This run uses the IHP SG13G2 PDK with a modified .lib file. The gates' delay, capacitance and power values were changed, so the results differ from those of the original IHP SG13G2. The other PDK files (.lef, .gds, wire RC) are unchanged.

### src/rtl/ecc_scalar_mul_seq_pkg.sv
// Shared constants and state encoding for the ECC scalar-multiply sequencer.
// The point at infinity is all-ones in both coordinates.
package ecc_scalar_mul_seq_pkg;
  localparam int MAX_BITS = 8;
  localparam logic [MAX_BITS-1:0] ECC_INF = '1;
  localparam logic PA_OP_DBL = 1'b0;
  localparam logic PA_OP_ADD = 1'b1;

  typedef enum logic [2:0] {
    S_IDLE,
    S_SCAN,
    S_DBL_REQ,
    S_DBL_WAIT,
    S_ADD_REQ,
    S_ADD_WAIT,
    S_DONE
  } state_t;
endpackage

### src/rtl/ecc_scalar_mul_seq.sv
// Left-to-right double-and-add-always scalar multiply Q = k*P.
// Steers points through one external point-add/double engine.
module ecc_scalar_mul_seq
  import ecc_scalar_mul_seq_pkg::*;
#(
  parameter int WIDTH = MAX_BITS,
  parameter int CNT_W = $clog2(WIDTH)
) (
  input  logic             i_clk,
  input  logic             i_rst,
  input  logic             i_start,
  input  logic [WIDTH-1:0] i_k,
  input  logic [WIDTH-1:0] i_x,
  input  logic [WIDTH-1:0] i_y,
  output logic             o_busy,
  output logic             o_finished,
  output logic [WIDTH-1:0] o_result_x,
  output logic [WIDTH-1:0] o_result_y,
  output logic             o_pa_start,
  output logic             o_pa_op,
  output logic             o_pa_add,
  output logic [WIDTH-1:0] o_pa_x1,
  output logic [WIDTH-1:0] o_pa_y1,
  output logic [WIDTH-1:0] o_pa_x2,
  output logic [WIDTH-1:0] o_pa_y2,
  input  logic             i_pa_finish,
  input  logic [WIDTH-1:0] i_pa_x,
  input  logic [WIDTH-1:0] i_pa_y
);
  localparam logic [WIDTH-1:0] INF = '1;

  state_t           r_state;
  logic [WIDTH-1:0] r_k;
  logic [WIDTH-1:0] r_px;
  logic [WIDTH-1:0] r_py;
  logic [WIDTH-1:0] r_rx;
  logic [WIDTH-1:0] r_ry;
  logic [CNT_W-1:0] r_idx;
  logic             r_skip;

  logic w_bit;
  logic w_last;
  logic w_r_inf;
  logic w_skip_add;
  logic w_go;

  assign w_bit      = r_k[r_idx];
  assign w_last     = (r_idx == '0);
  assign w_r_inf    = (r_rx == INF) && (r_ry == INF);
  assign w_skip_add = w_r_inf && w_bit;
  // a skipped request advances without consuming an engine finish
  assign w_go       = r_skip || i_pa_finish;

  always_ff @(posedge i_clk or posedge i_rst) begin
    if (i_rst) begin
      r_state    <= S_IDLE;
      r_k        <= '0;
      r_px       <= '0;
      r_py       <= '0;
      r_rx       <= '0;
      r_ry       <= '0;
      r_idx      <= '0;
      r_skip     <= 1'b0;
      o_busy     <= 1'b0;
      o_finished <= 1'b0;
      o_result_x <= '0;
      o_result_y <= '0;
      o_pa_start <= 1'b0;
      o_pa_op    <= 1'b0;
      o_pa_add   <= 1'b0;
      o_pa_x1    <= '0;
      o_pa_y1    <= '0;
      o_pa_x2    <= '0;
      o_pa_y2    <= '0;
    end else begin
      o_finished <= 1'b0;
      o_pa_start <= 1'b0;
      unique case (r_state)
        S_IDLE: begin
          if (i_start) begin
            r_k     <= i_k;
            r_px    <= i_x;
            r_py    <= i_y;
            r_idx   <= CNT_W'(WIDTH - 1);
            o_busy  <= 1'b1;
            r_state <= S_SCAN;
          end
        end
        S_SCAN: begin
          if (w_bit) begin
            r_rx <= r_px;
            r_ry <= r_py;
            if (w_last) begin
              r_state <= S_DONE;
            end else begin
              r_idx   <= r_idx - 1'b1;
              r_state <= S_DBL_REQ;
            end
          end else if (w_last) begin
            r_rx    <= INF;
            r_ry    <= INF;
            r_state <= S_DONE;
          end else begin
            r_idx <= r_idx - 1'b1;
          end
        end
        S_DBL_REQ: begin
          r_skip     <= w_r_inf;
          o_pa_start <= !w_r_inf;
          o_pa_op    <= PA_OP_DBL;
          o_pa_add   <= 1'b0;
          o_pa_x1    <= r_rx;
          o_pa_y1    <= r_ry;
          o_pa_x2    <= r_rx;
          o_pa_y2    <= r_ry;
          r_state    <= S_DBL_WAIT;
        end
        S_DBL_WAIT: begin
          if (w_go) begin
            if (!r_skip) begin
              r_rx <= i_pa_x;
              r_ry <= i_pa_y;
            end
            r_skip  <= 1'b0;
            r_state <= S_ADD_REQ;
          end
        end
        S_ADD_REQ: begin
          r_skip     <= w_skip_add;
          o_pa_start <= !w_skip_add;
          o_pa_op    <= PA_OP_ADD;
          o_pa_add   <= w_bit;
          o_pa_x1    <= r_rx;
          o_pa_y1    <= r_ry;
          o_pa_x2    <= r_px;
          o_pa_y2    <= r_py;
          if (w_skip_add) begin
            r_rx <= r_px;
            r_ry <= r_py;
          end
          r_state <= S_ADD_WAIT;
        end
        S_ADD_WAIT: begin
          if (w_go) begin
            if (!r_skip) begin
              r_rx <= i_pa_x;
              r_ry <= i_pa_y;
            end
            r_skip <= 1'b0;
            if (w_last) begin
              r_state <= S_DONE;
            end else begin
              r_idx   <= r_idx - 1'b1;
              r_state <= S_DBL_REQ;
            end
          end
        end
        S_DONE: begin
          o_result_x <= r_rx;
          o_result_y <= r_ry;
          o_finished <= 1'b1;
          o_busy     <= 1'b0;
          r_state    <= S_IDLE;
        end
        default: r_state <= S_IDLE;
      endcase
    end
  end
endmodule

### config.mk
export PLATFORM = ihp-sg13g2
export DESIGN_NAME = ecc_scalar_mul_seq
export DESIGN_NICKNAME = d
export VERILOG_FILES = /design/src/rtl/ecc_scalar_mul_seq_pkg.sv /design/src/rtl/ecc_scalar_mul_seq.sv
export SDC_FILE = /design/constraint.sdc
export NUM_CORES = 1
export LEC_CHECK = 0
export ABC_CLOCK_PERIOD_IN_PS = 4450
export BUFFER_PORTS_ARGS = -buffer_cell sg13g2_buf_2
export CAP_MARGIN = 5
export CORE_MARGIN = 35
export CORE_UTILIZATION = 35
export DETAILED_ROUTE_END_ITERATION = 8
export GPL_ROUTABILITY_DRIVEN = 0
export GPL_TIMING_DRIVEN = 0
export LIB_FILES = /design/modified/sg13g2_stdcell_typ_1p20V_25C.lib
export SKIP_LAST_GASP = 1
export SLEW_MARGIN = 20
export SYNTH_ARGS = -nofsm -noshare
export SYNTH_HDL_FRONTEND = slang
export SYNTH_SLANG_ARGS = --single-unit
### constraint.sdc
create_clock -name i_clk -period 4.45 [get_ports i_clk]
set_input_delay 0.2225 -clock i_clk [delete_from_list [all_inputs] [get_ports i_clk]]
set_output_delay 0.2225 -clock i_clk [all_outputs]
set_load 0.005 [all_outputs]
### ihp-sg13g2_excerpts/config.mk
# Excerpt of ihp-sg13g2/config.mk
# A value set with ?= is a default, which the design's own settings replace.
export DONT_USE_CELLS += \
sg13g2_lgcp_1 \
sg13g2_sighold \
sg13g2_slgcp_1 \
sg13g2_dfrbp_2
export MIN_ROUTING_LAYER    ?= Metal2
export MAX_ROUTING_LAYER    ?= Metal5
### ihp-sg13g2_excerpts/tech.lef
# Excerpt of ihp-sg13g2/lef/sg13g2_tech.lef
LAYER Metal1
  TYPE ROUTING ;
  DIRECTION HORIZONTAL ;
  PITCH 0.42 ;
  WIDTH 0.16 ;
END Metal1
LAYER Metal2
  TYPE ROUTING ;
  DIRECTION VERTICAL ;
  PITCH 0.48 ;
  WIDTH 0.20 ;
END Metal2
LAYER Metal3
  TYPE ROUTING ;
  DIRECTION HORIZONTAL ;
  PITCH 0.42 ;
  WIDTH 0.20 ;
END Metal3
LAYER Metal4
  TYPE ROUTING ;
  DIRECTION VERTICAL ;
  PITCH 0.48 ;
  WIDTH 0.20 ;
END Metal4
LAYER Metal5
  TYPE ROUTING ;
  DIRECTION HORIZONTAL ;
  PITCH 0.42 ;
  WIDTH 0.20 ;
END Metal5
# Excerpt of ihp-sg13g2/lef/sg13g2_stdcell.lef
SITE CoreSite
  CLASS CORE ;
  SIZE 0.48 BY 3.78 ;
END CoreSite
### ihp-sg13g2_excerpts/setRC.tcl
# Excerpt of ihp-sg13g2/setRC.tcl
# Resistance in kohm and capacitance in pF, per um of wire. Final timing uses extracted values instead.
set_layer_rc -layer Metal2 -resistance 2.53519E-03 -capacitance 1.69121E-04
set_layer_rc -layer Metal3 -resistance 1.54329E-03 -capacitance 1.82832E-04
set_layer_rc -layer Metal4 -resistance 6.31424E-04 -capacitance 1.66454E-04
set_layer_rc -layer Metal5 -resistance 6.84051E-04 -capacitance 8.57431E-05
set_wire_rc -signal -resistance 2.07259E-03 -capacitance 1.73072E-04
set_wire_rc -clock -resistance 2.48603E-03 -capacitance 1.44812E-04
### ihp-sg13g2_excerpts/modified/cells.lib
/* modified .lib: these are not the original PDK's values */
/* Excerpt of the modified library that the flow read. Cells: for some kinds of gate, the type with
   the most total area after synthesis (run 1). Some cells of the worst setup path after synthesis
   (run 1) are included. Some of that path's arcs have their delay table, with only the index points
   near the path's slews and loads. Where several tables fit an arc's edges, the slowest sets its
   delay; tables that set no delay on this path are left out. The other tables are samples, cut to
   their first index points. Other cells, attributes and tables are omitted. */
/* /design/modified/sg13g2_stdcell_typ_1p20V_25C.lib (modified) */
library (sg13g2_stdcell_typ_1p20V_25C) {
  delay_model : table_lookup;
  capacitive_load_unit (1,pf);
  leakage_power_unit : "1pW";
  time_unit : "1ns";
  voltage_unit : "1V";
  nom_voltage : 1.2;
  power_lut_template (POWER_7x7ds1) {
    variable_1 : input_transition_time;
    variable_2 : total_output_net_capacitance;
  }
  lu_table_template (TIMING_DELAY_7x7ds1) {
    variable_1 : input_net_transition;
    variable_2 : total_output_net_capacitance;
  }
  power_lut_template (passive_POWER_7x1ds1) {
    variable_1 : input_transition_time;
  }
  cell (sg13g2_a21oi_1) {
    area : 9.072;
    cell_leakage_power : 44.646;
    pin (Y) {
      direction : "output";
      function : "!((A1*A2)+B1)";
    }
    pin (A1) {
      direction : "input";
      capacitance : 0.00322489;
    }
    pin (A2) {
      direction : "input";
      capacitance : 0.00326295;
    }
    pin (B1) {
      direction : "input";
      capacitance : 0.00307977;
    }
  }
  cell (sg13g2_a22oi_1) {
    area : 10.8486;
    pin (Y) {
      direction : "output";
      function : "!((A1*A2)+(B1*B2))";
      timing () {
        related_pin : "B2";
        timing_sense : negative_unate;
        timing_type : combinational;
        when : "(A1 * !A2)";
        cell_rise (TIMING_DELAY_7x7ds1) {
          index_1 ("0.0186, 0.0966");
          index_2 ("0.001, 0.0234");
          values ( \
            "0.0347025, 0.128717", \
            "0.05447, 0.153824" \
          );
        }
      }
    }
    pin (A1) {
      direction : "input";
      capacitance : 0.00332086;
    }
    pin (A2) {
      direction : "input";
      capacitance : 0.00331239;
    }
    pin (B1) {
      direction : "input";
      capacitance : 0.00325052;
    }
    pin (B2) {
      direction : "input";
      capacitance : 0.00322647;
    }
  }
  cell (sg13g2_and2_1) {
    area : 9.072;
    cell_leakage_power : 79.8138;
    pin (X) {
      direction : "output";
      function : "(A*B)";
      timing () {
        related_pin : "A";
        timing_sense : positive_unate;
        timing_type : combinational;
        cell_rise (TIMING_DELAY_7x7ds1) {
          index_1 ("0.0186, 0.0966");
          index_2 ("0.001, 0.0234");
          values ( \
            "0.0417674, 0.0851017", \
            "0.0620469, 0.105994" \
          );
        }
      }
    }
    pin (A) {
      direction : "input";
      capacitance : 0.00292394;
    }
    pin (B) {
      direction : "input";
      capacitance : 0.00291654;
    }
  }
  cell (sg13g2_buf_16) {
    area : 45.36;
    cell_leakage_power : 886.65;
    pin (X) {
      direction : "output";
      function : "A";
      internal_power () {
        related_pin : "A";
        rise_power (POWER_7x7ds1) {
          index_1 ("0.0186, 0.0966, 0.174");
          index_2 ("0.001, 0.3744, 0.624");
          values ( \
            "0.0527382, 0.0586889, 0.0590855", \
            "0.0519089, 0.0560392, 0.0574099", \
            "0.0527537, 0.055134, 0.0555443" \
          );
        }
      }
    }
    pin (A) {
      direction : "input";
      capacitance : 0.0148334;
    }
  }
  cell (sg13g2_buf_8) {
    area : 23.5872;
    pin (X) {
      direction : "output";
      function : "A";
      timing () {
        related_pin : "A";
        timing_sense : positive_unate;
        timing_type : combinational;
        cell_rise (TIMING_DELAY_7x7ds1) {
          index_1 ("0.0186, 0.0966");
          index_2 ("0.001, 0.1872");
          values ( \
            "0.0357571, 0.082375", \
            "0.0599542, 0.107325" \
          );
        }
      }
    }
    pin (A) {
      direction : "input";
      capacitance : 0.00745223;
    }
  }
  cell (sg13g2_dfrbpq_1) {
    area : 48.9888;
    cell_leakage_power : 372.677;
    pin (Q) {
      direction : "output";
      function : "IQ";
      timing () {
        related_pin : "CLK";
        timing_sense : non_unate;
        timing_type : rising_edge;
        cell_rise (TIMING_DELAY_7x7ds1) {
          index_1 ("0.0186, 0.0966, 0.174");
          index_2 ("0.001, 0.0234");
          values ( \
            "0.123486, 0.175029", \
            "0.153168, 0.205165", \
            "0.173446, 0.225348" \
          );
        }
      }
    }
    pin (CLK) {
      direction : "input";
      capacitance : 0.00332362;
      internal_power () {
        rise_power (passive_POWER_7x1ds1) {
          index_1 ("0.0186, 0.0966");
          values ( \
            "0.00983165, 0.00948784" \
          );
        }
      }
    }
    pin (D) {
      direction : "input";
      capacitance : 0.00170354;
    }
    pin (RESET_B) {
      direction : "input";
      capacitance : 0.00610399;
    }
    ff (IQ,IQN) {
      clear : "RESET_B'";
      clocked_on : "CLK";
      next_state : "D";
    }
  }
  cell (sg13g2_inv_1) {
    area : 5.4432;
    cell_leakage_power : 34.0217;
    pin (Y) {
      direction : "output";
      function : "!(A)";
      timing () {
        related_pin : "A";
        timing_sense : negative_unate;
        timing_type : combinational;
        cell_rise (TIMING_DELAY_7x7ds1) {
          index_1 ("0.0186, 0.0966, 0.174");
          index_2 ("0.001, 0.0234, 0.039");
          values ( \
            "0.0193308, 0.0798031, 0.120449", \
            "0.0374434, 0.119736, 0.162001", \
            "0.0464917, 0.151368, 0.198563" \
          );
        }
      }
    }
    pin (A) {
      direction : "input";
      capacitance : 0.00321154;
    }
  }
  cell (sg13g2_mux2_1) {
    area : 18.144;
    cell_leakage_power : 162.584;
    pin (X) {
      direction : "output";
      function : "(!S*A0)+(S*A1)";
      timing () {
        related_pin : "A0";
        timing_sense : positive_unate;
        timing_type : combinational;
        cell_rise (TIMING_DELAY_7x7ds1) {
          index_1 ("0.0186, 0.0966");
          index_2 ("0.001, 0.0234");
          values ( \
            "0.0629876, 0.119291", \
            "0.0913016, 0.14787" \
          );
        }
      }
      internal_power () {
        related_pin : "S";
        rise_power (POWER_7x7ds1) {
          index_1 ("0.0186, 0.0966");
          index_2 ("0.001, 0.0234");
          values ( \
            "0.0058999, 0.00614729", \
            "0.00584053, 0.00607537" \
          );
        }
      }
    }
    pin (A0) {
      direction : "input";
      capacitance : 0.00364252;
    }
    pin (A1) {
      direction : "input";
      capacitance : 0.00377884;
    }
    pin (S) {
      direction : "input";
      capacitance : 0.00661591;
    }
  }
  cell (sg13g2_nand2_1) {
    area : 7.2576;
    cell_leakage_power : 41.4353;
    pin (Y) {
      direction : "output";
      function : "!(A*B)";
    }
    pin (A) {
      direction : "input";
      capacitance : 0.00352083;
    }
    pin (B) {
      direction : "input";
      capacitance : 0.00363331;
    }
  }
  cell (sg13g2_nand4_1) {
    area : 10.8864;
    pin (Y) {
      direction : "output";
      function : "!(A*B*C*D)";
      timing () {
        related_pin : "D";
        timing_sense : negative_unate;
        timing_type : combinational;
        cell_fall (TIMING_DELAY_7x7ds1) {
          index_1 ("0.0186, 0.0966");
          index_2 ("0.001, 0.0234");
          values ( \
            "0.0696833, 0.219148", \
            "0.091387, 0.243587" \
          );
        }
      }
    }
    pin (A) {
      direction : "input";
      capacitance : 0.00350266;
    }
    pin (B) {
      direction : "input";
      capacitance : 0.00367261;
    }
    pin (C) {
      direction : "input";
      capacitance : 0.00369547;
    }
    pin (D) {
      direction : "input";
      capacitance : 0.00365919;
    }
  }
  cell (sg13g2_nor3_2) {
    area : 16.3296;
    pin (Y) {
      direction : "output";
      function : "!(A+B+C)";
      timing () {
        related_pin : "B";
        timing_sense : negative_unate;
        timing_type : combinational;
        cell_fall (TIMING_DELAY_7x7ds1) {
          index_1 ("0.0186, 0.0966, 0.174");
          index_2 ("0.001, 0.0468");
          values ( \
            "0.0166376, 0.0505842", \
            "0.033928, 0.0805818", \
            "0.0435818, 0.103485" \
          );
        }
      }
    }
    pin (A) {
      direction : "input";
      capacitance : 0.00743;
    }
    pin (B) {
      direction : "input";
      capacitance : 0.00741982;
    }
    pin (C) {
      direction : "input";
      capacitance : 0.00718769;
    }
  }
  cell (sg13g2_nor4_2) {
    area : 21.7728;
    cell_leakage_power : 109.744;
    pin (Y) {
      direction : "output";
      function : "!(A+B+C+D)";
    }
    pin (A) {
      direction : "input";
      capacitance : 0.00742896;
    }
    pin (B) {
      direction : "input";
      capacitance : 0.00737514;
    }
    pin (C) {
      direction : "input";
      capacitance : 0.00731696;
    }
    pin (D) {
      direction : "input";
      capacitance : 0.00713882;
    }
  }
  cell (sg13g2_o21ai_1) {
    area : 9.072;
    cell_leakage_power : 96.2464;
    pin (Y) {
      direction : "output";
      function : "!((A1+A2)*B1)";
      timing () {
        related_pin : "A1";
        timing_sense : negative_unate;
        timing_type : combinational;
        cell_rise (TIMING_DELAY_7x7ds1) {
          index_1 ("0.0186, 0.0966, 0.174");
          index_2 ("0.001, 0.0234, 0.039");
          values ( \
            "0.0695152, 0.232572, 0.344223", \
            "0.0991622, 0.266273, 0.378219", \
            "0.118439, 0.295116, 0.407471" \
          );
        }
      }
    }
    pin (A1) {
      direction : "input";
      capacitance : 0.00360756;
    }
    pin (A2) {
      direction : "input";
      capacitance : 0.00357444;
    }
    pin (B1) {
      direction : "input";
      capacitance : 0.0034343;
    }
  }
  cell (sg13g2_or4_1) {
    area : 14.5152;
    cell_leakage_power : 45.9203;
    pin (X) {
      direction : "output";
      function : "(A+B+C+D)";
      timing () {
        related_pin : "A";
        timing_sense : positive_unate;
        timing_type : combinational;
        cell_fall (TIMING_DELAY_7x7ds1) {
          index_1 ("0.0186, 0.0966");
          index_2 ("0.001, 0.0234");
          values ( \
            "0.147197, 0.215901", \
            "0.167883, 0.23657" \
          );
        }
      }
    }
    pin (A) {
      direction : "input";
      capacitance : 0.00269136;
    }
    pin (B) {
      direction : "input";
      capacitance : 0.00259704;
    }
    pin (C) {
      direction : "input";
      capacitance : 0.00256297;
    }
    pin (D) {
      direction : "input";
      capacitance : 0.00247758;
    }
  }
}
(results with the modified .lib)
* Word level (Yosys, flattened, before mapping)
Cells that the tools add are included.
Storage, ports and cells: flip-flop bits (word level) 100, bits of input ports 44, output and inout port bits 53, word-level logic and storage cells 90
Operators by class: $add $sub $neg 1, $lt $le $gt $ge 1, eq/ne operators 15, muxes and demuxes 34, reductions and logical operators 20
Operators with widths (count):
- two-way mux 8 bit | 9
- case mux 8 bit (3 select lines) | 2
- case mux 8 bit (2 select lines) | 2
- two-way mux 3 bit | 9
- case mux 3 bit (6 select lines) | 1
- == test 8 bit, second input constant | 2
- != test 2 bit, second input constant | 5
- == test 3 bit, second input constant | 3
- case mux 3 bit (3 select lines) | 1
- nonzero test 3 bit | 3
- case mux 1 bit (2 select lines) | 4
- == test 3 x 2 -> 1 bit, second input constant | 2
- zero test 3 bit | 2
- AND reduction 2 bit | 3
- AND reduction 5 bit | 1
- less-than comparator 3 x 4 -> 1 bit, second input constant | 1
- two-way mux 1 bit | 4
- AND reduction 4 bit | 1
- nonzero test 2 bit | 2
- OR reduction 2 bit | 2
- binary-select mux 1 bit (select 3 bit) | 1
- == test 3 x 1 -> 1 bit, second input constant | 1
- != test 3 bit, second input constant | 1
- case mux 1 bit (3 select lines) | 1
- 6 further kinds | 8

* Longest topological paths before layout
Gate-level depths: netlist (run 1).
word-level depth 5, gate-level depth with buffers 9, gate-level depth less buffers 5

* Worst setup path after synthesis (run 1)
OpenSTA, ideal clock, no wires.
path kind reg-to-reg, from register r_ry[4], to register r_rx[0], setup time 0.099 ns, arrival 0.763 ns, data required time 4.351 ns, path slack 3.588 ns, stages on the path, launching flop included 9, period minus slack after synthesis 0.862 ns, cells stage by stage dfrbpq_1 -> buf_16 -> nand4_1 -> or4_1 -> a22oi_1 -> buf_8 -> buf_16 -> nor3_2 -> nor4_2
On the way: word-level cells in the longest chain between the ends 5
RTL lines:
- start, declared | RTL line ecc_scalar_mul_seq.sv:37 | logic [WIDTH-1:0] r_ry;
- start signal, assigned | RTL line ecc_scalar_mul_seq.sv:92 | r_ry <= r_py;
- start signal, assigned | RTL line ecc_scalar_mul_seq.sv:122 | r_ry <= i_pa_y;
- start signal, assigned | RTL line ecc_scalar_mul_seq.sv:139 | r_ry <= r_py;
- == test 8 bit | RTL line ecc_scalar_mul_seq.sv:49 | assign w_r_inf = (r_rx == INF) && (r_ry == INF);
- logical AND 1 bit | RTL line ecc_scalar_mul_seq.sv:49
- logical AND 1 bit | RTL line ecc_scalar_mul_seq.sv:50 | assign w_skip_add = w_r_inf && w_bit;
- != test 2 bit (no source line)
- AND reduction 5 bit (no source line)
- end signal, assigned | RTL line ecc_scalar_mul_seq.sv:91 | r_rx <= r_px;
- end signal, assigned | RTL line ecc_scalar_mul_seq.sv:121 | r_rx <= i_pa_x;
- end signal, assigned | RTL line ecc_scalar_mul_seq.sv:138 | r_rx <= r_px;
- end, declared | RTL line ecc_scalar_mul_seq.sv:36 | logic [WIDTH-1:0] r_rx;
No other way between the ends. A chain may end at the register's enable or synchronous reset.

* Worst setup path in the final report (run 1)
from register r_state[1], to register r_ry[1]
On the way: word-level cells in the longest chain between the ends 4, elaborated cells between the ends (all ways) 12
RTL lines:
- start, declared | RTL line ecc_scalar_mul_seq.sv:32 | state_t r_state;
- start signal, assigned | RTL line ecc_scalar_mul_seq.sv:56 | r_state <= S_IDLE;
- start signal, assigned | RTL line ecc_scalar_mul_seq.sv:86 | r_state <= S_SCAN;
- start signal, assigned | RTL line ecc_scalar_mul_seq.sv:94 | r_state <= S_DONE;
- == test 3 bit / == test 3 x 2 -> 1 bit (equally long branches) | RTL line ecc_scalar_mul_seq.sv:78 | unique case (r_state)
- OR reduction 2 bit (no source line)
- != test 2 bit (no source line), or another cell as far along
- AND reduction 5 bit (no source line)
Parallel ways exist; a longest one is shown, timed or not.

* The excerpt's cells in the synthesized netlist (run 1)
Cells by type:
- dfrbpq_1 | count 100, area 4898.9 um2
- mux2_1 | count 105, area 1905.1 um2
- buf_16 | count 13, area 589.7 um2
- nor4_2 | count 16, area 348.4 um2
- nor3_2 | count 17, area 277.6 um2
- buf_8 | count 8, area 188.7 um2
- o21ai_1 | count 12, area 108.9 um2
- nand2_1 | count 10, area 72.6 um2
- a21oi_1 | count 7, area 63.5 um2
- inv_1 | count 9, area 49.0 um2
- nand4_1 | count 4, area 43.5 um2
- a22oi_1 | count 4, area 43.4 um2
- and2_1 | count 3, area 27.2 um2
- or4_1 | count 1, area 14.5 um2
- types not in the excerpt (15) | count 106, area 1010.6 um2
- total | count 415, area 9641.6 um2

* Cell delays on the worst setup path before layout (run 1)
OpenSTA, ideal clock, no wires.
Launch: path kind reg-to-reg, launch clock arrival 0.0000 ns
Arc by arc:
- dfrbpq_1 | pins CLK -> Q, transitions rise -> rise, input transition 0.0000 ns, output load 0.0151 pF, cell delay 0.1487 ns, arrival at the output 0.1487 ns
- buf_16 | pins A -> X, transitions rise -> rise, input transition 0.0562 ns, output load 0.0264 pF, cell delay 0.0507 ns, arrival at the output 0.1994 ns
- nand4_1 | pins D -> Y, transitions rise -> fall, input transition 0.0143 ns, output load 0.0066 pF, cell delay 0.1056 ns, arrival at the output 0.3051 ns
- or4_1 | pins A -> X, transitions fall -> fall, input transition 0.0914 ns, output load 0.0103 pF, cell delay 0.1952 ns, arrival at the output 0.5002 ns
- a22oi_1 | pins B2 -> Y, transitions fall -> rise, input transition 0.0518 ns, output load 0.0076 pF, cell delay 0.0714 ns, arrival at the output 0.5716 ns
- buf_8 | pins A -> X, transitions rise -> rise, input transition 0.0729 ns, output load 0.0384 pF, cell delay 0.0621 ns, arrival at the output 0.6337 ns
- buf_16 | pins A -> X, transitions rise -> rise, input transition 0.0222 ns, output load 0.0742 pF, cell delay 0.0462 ns, arrival at the output 0.6799 ns
- nor3_2 | pins B -> Y, transitions rise -> fall, input transition 0.0207 ns, output load 0.0073 pF, cell delay 0.0218 ns, arrival at the output 0.7017 ns
- nor4_2 | pins C -> Y, transitions fall -> rise, input transition 0.0167 ns, output load 0.0017 pF, cell delay 0.0608 ns, arrival at the output 0.7625 ns
End of the path: arrival 0.7625 ns, data required time 4.3510 ns, path slack 3.5884 ns

(results with the modified .lib)
==> results of run 1 <==
-- report_power, final --
group / total [mW] / switching [mW] / internal (mW)
Sequential: 1.81 / 0.174 / 1.64
Combinational: 1.77 / 0.988 / 0.783
Clock: 0.735 / 0.280 / 0.454
-- synth_stat cells, types with 2 or more instances --
library cell	count
a22oi_1	4
a21oi_1	7
nand2_1	10
buf_8	8
buf_2	24
dfrbpq_1	100
inv_1	9
nand2b_1	7
nor2b_1	5
nor3_1	34
mux2_1	105
a21o_1	2
nor4_2	16
o21ai_1	12
nor2_1	24
and2_1	3
mux4_1	2
nand4_1	4
buf_16	13
nor3_2	17
-- registers in the layout, summed over array words and instances (netlist names), 3 cells and up --
name        flops
o_pa_y2         8
o_result_x      8
o_pa_y1         8
r_rx            8
o_pa_x1         8
r_state         3
r_k             8
r_idx           3
r_ry            8
r_px            8
o_pa_x2         8
r_py            8
o_result_y      8
-- worst register-to-register path: stages (launching register included) --
cell and delay, ns:
dfrbpq_1 0.15, buf_2 0.06, buf_1 0.11, nor2_1 0.07, buf_16 0.05, buf_1 0.12
a21oi_1 0.27, buf_8 0.10, buf_1 0.17, nor3_2 0.05, nor4_2 0.08
-- final cells by class --
cell class | count | share of cell area
inverter | 9 | 0.00418
sequential | 100 | 0.418
timing repair buffer | 136 | 0.0990
buffer | 47 | 0.0868
clock buffer | 29 | 0.0788
multi-input combinational | 259 | 0.313
-- per-layer routing --
| layer | up-vias | share of wire |
|---|---|---|
| Metal3 | 73 | 0.40 |
| Metal1 | 1875 | - |
| Metal4 | 0 | 0.027 |
| Metal5 | - | 0 |
| Metal2 | 1733 | 0.57 |
-- cell families after synthesis --
family	after synthesis	synth area share
compound gates	26	0.0265
simple gates	125	0.147
mux	108	0.208
buf+inv	56	0.111
flops	100	0.508
-- worst max path at each step --
| stage | start | endpoint | slack (ns) | depth (start not counted) |
|---|---|---|---|---|
| 2_1_floorplan | i_rst | o_busy$_DFFE_PP0P_ | 2.20 | 1 |
| 3_3_place_gp | i_rst | o_result_x[1]$_DFFE_PP0P_ | 1.54 | 2 |
| 3_5_place_dp | r_state[1]$_DFFE_PP0P_ | r_ry[1]$_DFFE_PP0P_ | 3.14 | 10 |
| 4_1_cts | r_state[1]$_DFFE_PP0P_ | r_ry[7]$_DFFE_PP0P_ | 3.13 | 10 |
| 5_1_grt | r_state[1]$_DFFE_PP0P_ | r_ry[1]$_DFFE_PP0P_ | 3.03 | 10 |
| 6_report | r_state[1]$_DFFE_PP0P_ | r_ry[1]$_DFFE_PP0P_ | 3.13 | 10 |
-- metrics by stage --
stage,area [sq um],utilization
floorplan,9640,-
global placement,10500,0.391
detailed placement,10800,0.401
CTS,11700,0.436
global route,11700,0.436
finish,11700,0.436
==> flow_summary.ini, run 1 <==
[yosys]
yosys.area.top_type = dfrbpq_1
avgSynthCellArea_sq_um = 23.2
syn-num-nets = 459
syn_area_sq_mm = 0.00964
synth_cells = 415
ys.warnings.count = 1
ys_ff_latch = 100
synth_area_leaders = dfrbpq_1 51%, mux2_1 20%, buf_16 6.1%
ys_types = 29
ys.flop_type = dfrbpq_1
synth_top_area_frac = 0.508
synth-seq-area-share = 0.508

[floorplan]
die-width_um = 236
taps = 0
initial_core_util = 0.358
dieHeight_um = 236
rows = 43
dieArea_sq_mm = 0.0557
ios = 97
coreArea_sq_mm = 0.0269

[routing]
drt_wl_total_um = 21600
drtPass1Iterations = 4
drc = 0
wl_metal3_um = 8640
routed-via-count = 3681
final_antenna_net_count = 0
dr_wl_metal4_um = 589
routedWlPerCell_um = 37.3
vias_per_cell = 6.35
wl_metal2_um = 12400
first_iter_violations = 162

[place]
dp_cells = 551
port_buffers = 96
dp_slack_ns = 3.14
hpwl_um = 17400

[grt]
grt_use_metal4 = 0.00258
grt-ovfl-total = 0
top_usage_layer = Metal2
antenna_found_initial = 0
grt_use_total = 0.0520
metal2_usage = 0.137
grt_pass1_wl_um = 31000
grt_max_degree = 17
grtUsagemetal3 = 0.0752
grt_pass1_vias = 3925

[sta]
finalSetupViolations = 0
period_needed_ns = 1.32
finalWorstSetupSlack_ns = 3.13
maxSlewViolCount = 0
whs_ns = 0.194
fin_tns_setup_ns = 0
finalHoldViolations = 0
worst-slew-pin-transition_ns = 0.304
skew_ns = 0.00287
max_freq_mhz = 759
drv_fanout = 1
rsz0062_at_grt = false
period_share = 0.296
maxSlewHeadroom = 0.879

[clock_tree]
cts_root_buf = buf_8
cts_tree = done
htreeDepth = 4
numCtsBuffers = 17
clk_pin_slew_ns = 0.02
cts_sinks = 100
cts_buffer_depth = 2
post-cts-setup-buffer-count = 0
cts_hold_buf = 0
cts.repair.resized = 0
clk_latency_ns = 0.17

[pwr]
peakVddDrop_mv = 3.63
p_per_area_mw_per_mm2 = 368
totalPowerFinal_mw = 4.32
p_leak_nw = 709

[final_layout]
fillers = 1574
mostFrequentLayoutCells = 120 x buf_2, 105 x mux2_1, 100 x dfrbpq_1
area_growth_pct = 21.6
layout-drive-gt1-share = 0.355
final_common_cell = buf_2
nNetsFinal = 614
layout.cells.non_filler = 580
multi_input_area_sq_mm = 0.00368
register_area_sq_mm = 0.00490
diodes = 0

[critical_path]
cp_num_buf_inv = 6
crit_path_max_incr_delay_ns = 0.27
ff2ff_path_depth = 10
critPathLaunchType = flip-flop
critPathRequiredTime_ns = 4.52
critPathKind = reg2reg
regToRegSetupSlack_ns = 3.13
cp_slowest_cell = a21oi_1
timing.rr.end = r_ry[1]$_DFFE_PP0P_
crit_fanout = 8
reg2reg_from = r_state[1]$_DFFE_PP0P_
cp_cell_sequence = buf_2 -> buf_1 -> nor2_1 -> buf_16 -> buf_1 -> a21oi_1 -> buf_8 -> buf_1 -> nor3_2 -> nor4_2
critPathTopFamily = buffers and inverters
cp-end-kind = flip-flop
cp.arrival_ns = 1.39
crit_top_cell = buf_1

[status]
violations = max-fanout violations
outcome = complete, but fails checks

[hold_path]
min_to = r_state[0]$_DFFE_PP0P_
min_from = i_start
holdPathStages = 3
hold_class = in2reg

[flow_run]
cap_viol_max_count = 0
Power figures use the tool's default switching activity.
==> run 2: changes to the inputs <==
--- a/config.mk
+++ b/config.mk
@@ -5,7 +5,8 @@
 export SDC_FILE = /design/constraint.sdc
 export NUM_CORES = 1
 export LEC_CHECK = 0
-export ABC_CLOCK_PERIOD_IN_PS = 4450
+export ABC_AREA = 1
+export ABC_CLOCK_PERIOD_IN_PS = 1300
 export BUFFER_PORTS_ARGS = -buffer_cell sg13g2_buf_2
 export CAP_MARGIN = 5
 export CORE_MARGIN = 35
==> constraint.sdc (replaced) <==
create_clock -name i_clk -period 1.3 [get_ports i_clk]
set_input_delay 0.065 -clock i_clk [delete_from_list [all_inputs] [get_ports i_clk]]
set_output_delay 0.065 -clock i_clk [all_outputs]
set_load 0.005 [all_outputs]
(results with the modified .lib)
==> flow_summary.ini, run 2 <==
[status]
outcome = complete, but fails checks
violations = max-fanout violations

[critical_path]
critPathLaunchType = flip-flop
crit_path_max_incr_delay_ns = 0.17
cp_cell_sequence = nor2b_2 -> inv_1 -> nor2_1 -> inv_1 -> nor3_1 -> buf_4 -> buf_1 -> a21oi_2 -> buf_8 -> buf_1 -> a21oi_1 -> nor2_1
critPathTopFamily = buffers and inverters
cp-end-kind = flip-flop
cp_num_buf_inv = 6
critPathKind = reg2reg
critPathRequiredTime_ns = 1.38
crit_fanout = 8
cp.arrival_ns = 1.30
cp_slowest_cell = dfrbpq_1

[final_layout]
utilization = 0.457
area_growth_pct = 25.4
nNetsFinal = 743
mostFrequentLayoutCells = 118 x buf_2, 100 x dfrbpq_1, 96 x nor2_1
final_area_sq_mm = 0.0109
diodes = 0
final_common_cell = buf_2
layout.cells.non_filler = 709
layout-drive-gt1-share = 0.250

[sta]
finalHoldViolations = 0
period_share = 0.941
maxSlewViolCount = 0
finalWorstSetupSlack_ns = 0.0769
fin_tns_setup_ns = 0
maxSlewHeadroom = 0.925
finalSetupViolations = 0
max_freq_mhz = 818
rsz0062_at_grt = true
skew_ns = 0.00748
worst-slew-pin-transition_ns = 0.189
drv_fanout = 1
period_needed_ns = 1.22
whs_ns = 0.0142

[hold_path]
hold_class = in2reg

[yosys]
yosys.area.top_type = dfrbpq_1
ys.flop_type = dfrbpq_1
muxShareOfSynthArea = 0.0460
syn_area_sq_mm = 0.00868
syn-num-nets = 579
ys_ff_latch = 100
synth_cells = 535
synth-seq-area-share = 0.564
synth_area_leaders = dfrbpq_1 56%, a21oi_1 8.6%, nor2_1 8.0%
synth_common_cells = 100 x dfrbpq_1, 96 x nor2_1, 84 x inv_1
avgSynthCellArea_sq_um = 16.2
synth_top_area_frac = 0.564
ys.warnings.count = 1
synth_comb_area_leader = simple AND/OR/NAND/NOR gates
synth_compound_area_frac = 0.131
yosys.area_share.simple = 0.156
ys_types = 25
yosysMostFrequentCell = dfrbpq_1
synth_xor_area_frac = 0

[clock_tree]
clk_latency_ns = 0.17
numCtsBuffers = 17
cts_root_buf = buf_8
clk_pin_slew_ns = 0.02
post-cts-setup-buffer-count = 0
cts_tree = done
htreeDepth = 4
cts_sinks = 100
cts_buffer_depth = 2

[floorplan]
initial_core_util = 0.365
rows = 40
dieArea_sq_mm = 0.0518
coreArea_sq_mm = 0.0238
taps = 0
dieHeight_um = 227
die-width_um = 227
ios = 97

[routing]
drtPass1Iterations = 4
routedWlPerCell_um = 30.8
drc = 0
final_antenna_net_count = 0
wl_metal3_um = 10200
vias_per_cell = 5.92
drt_wl_total_um = 21800
first_iter_violations = 171
dr_wl_metal4_um = 1190
routed-via-count = 4199
wl_metal2_um = 10400

[pwr]
totalPowerFinal_mw = 13.2
p_leak_nw = 586
pwr-share-comb = 0.351
pwr-share-clk = 0.193
p_per_area_mw_per_mm2 = 1210
p_sw_frac = 0.351
p_int_mw = 8.57
power_frac_seq = 0.457
p_sw_mw = 4.64
peakVddDrop_mv = 13.8

[place]
hpwl_um = 18000
dp_cells = 675
dp_slack_ns = 0.0417
port_buffers = 96
place_area_sq_mm = 0.00987

[grt]
grt_pass1_wl_um = 32200
grt-ovfl-total = 0
grt_max_degree = 17
grt_pass1_vias = 4459
grt_use_total = 0.0563
antenna_found_initial = 0

[flow_run]
cap_viol_max_count = 0
## run 2: changes by cell type in the layout (fill, tap and decap cells not counted), sizes merged, moves of 19 or more
cell | before | now
mux2 | 106 | 22
nor2 | 24 | 98
nand2 | 11 | 30
inv | 9 | 90
nor3 | 51 | 15
a21oi | 7 | 93
## run 2: cell families after synthesis
| group | Yosys count |
|---|---|
| flops | 100 |
| compound gates | 115 |
| simple gates | 170 |
| buf+inv | 128 |
| mux | 22 |
## run 2: tightest hold or removal path: stages
cell and delay (ns):
buf_2 0.04, nor2_1 0.04, a21oi_1 0.02
## run 2: layer usage
| metal | track usage | part of all wire | up-vias |
|---|---|---|---|
| Metal3 | 0.0941 | 0.47 | 107 |
| Metal2 | 0.129 | 0.48 | 1943 |
| Metal5 | 0 | 0 | - |
| Metal1 | - | - | 2149 |
| Metal4 | 0.00583 | 0.054 | 0 |
## run 2: final cells by class
| class | count | area, sq um |
|---|---|---|
| buffer | 38 | 381 |
| clock buffer | 29 | 924 |
| fill | 1460 | 12900 |
| inverter | 90 | 513 |
| multi-input combinational | 307 | 2900 |
| sequential | 100 | 4900 |
| timing repair buffer | 145 | 1280 |
## run 2: power by group through the flow
| stage | registers, mW | logic [mW] | clock network, mW |
|---|---|---|---|
| final | 6.03 | 4.63 | 2.55 |
| after global routing | 6.15 | 5.26 | 2.71 |
| after CTS | 6.05 | 4.68 | 2.59 |
| after detailed placement | 6.06 | 4.64 | 0 |
| after global placement | 6.02 | 4.34 | 0 |
| after floorplan | 5.96 | 2.88 | 0 |
## run 2: final timing paths
kind,slack (ns),startpoint,cells after the start,end
min in group asynchronous,0.15,i_rst,3,o_pa_x2[6]$_DFFE_PP0P_
max in group asynchronous,0.66,i_rst,6,o_pa_x1[1]$_DFFE_PP0P_
min reg2reg,0.22,o_pa_y1[1]$_DFFE_PP0P_,2,o_pa_y1[1]$_DFFE_PP0P_
max reg2reg,0.08,r_state[0]$_DFFE_PP0P_,12,r_ry[0]$_DFFE_PP0P_
max,0.08,r_state[0]$_DFFE_PP0P_,12,r_ry[0]$_DFFE_PP0P_
min,0.01,i_y[5],3,r_py[5]$_DFFE_PP0P_
## run 2: repair_timing
item	CTS	global route
hold buffers	0	5
resized for setup	0	4
endpoints found under the hold margin	0	5
setup endpoints to repair	0	14
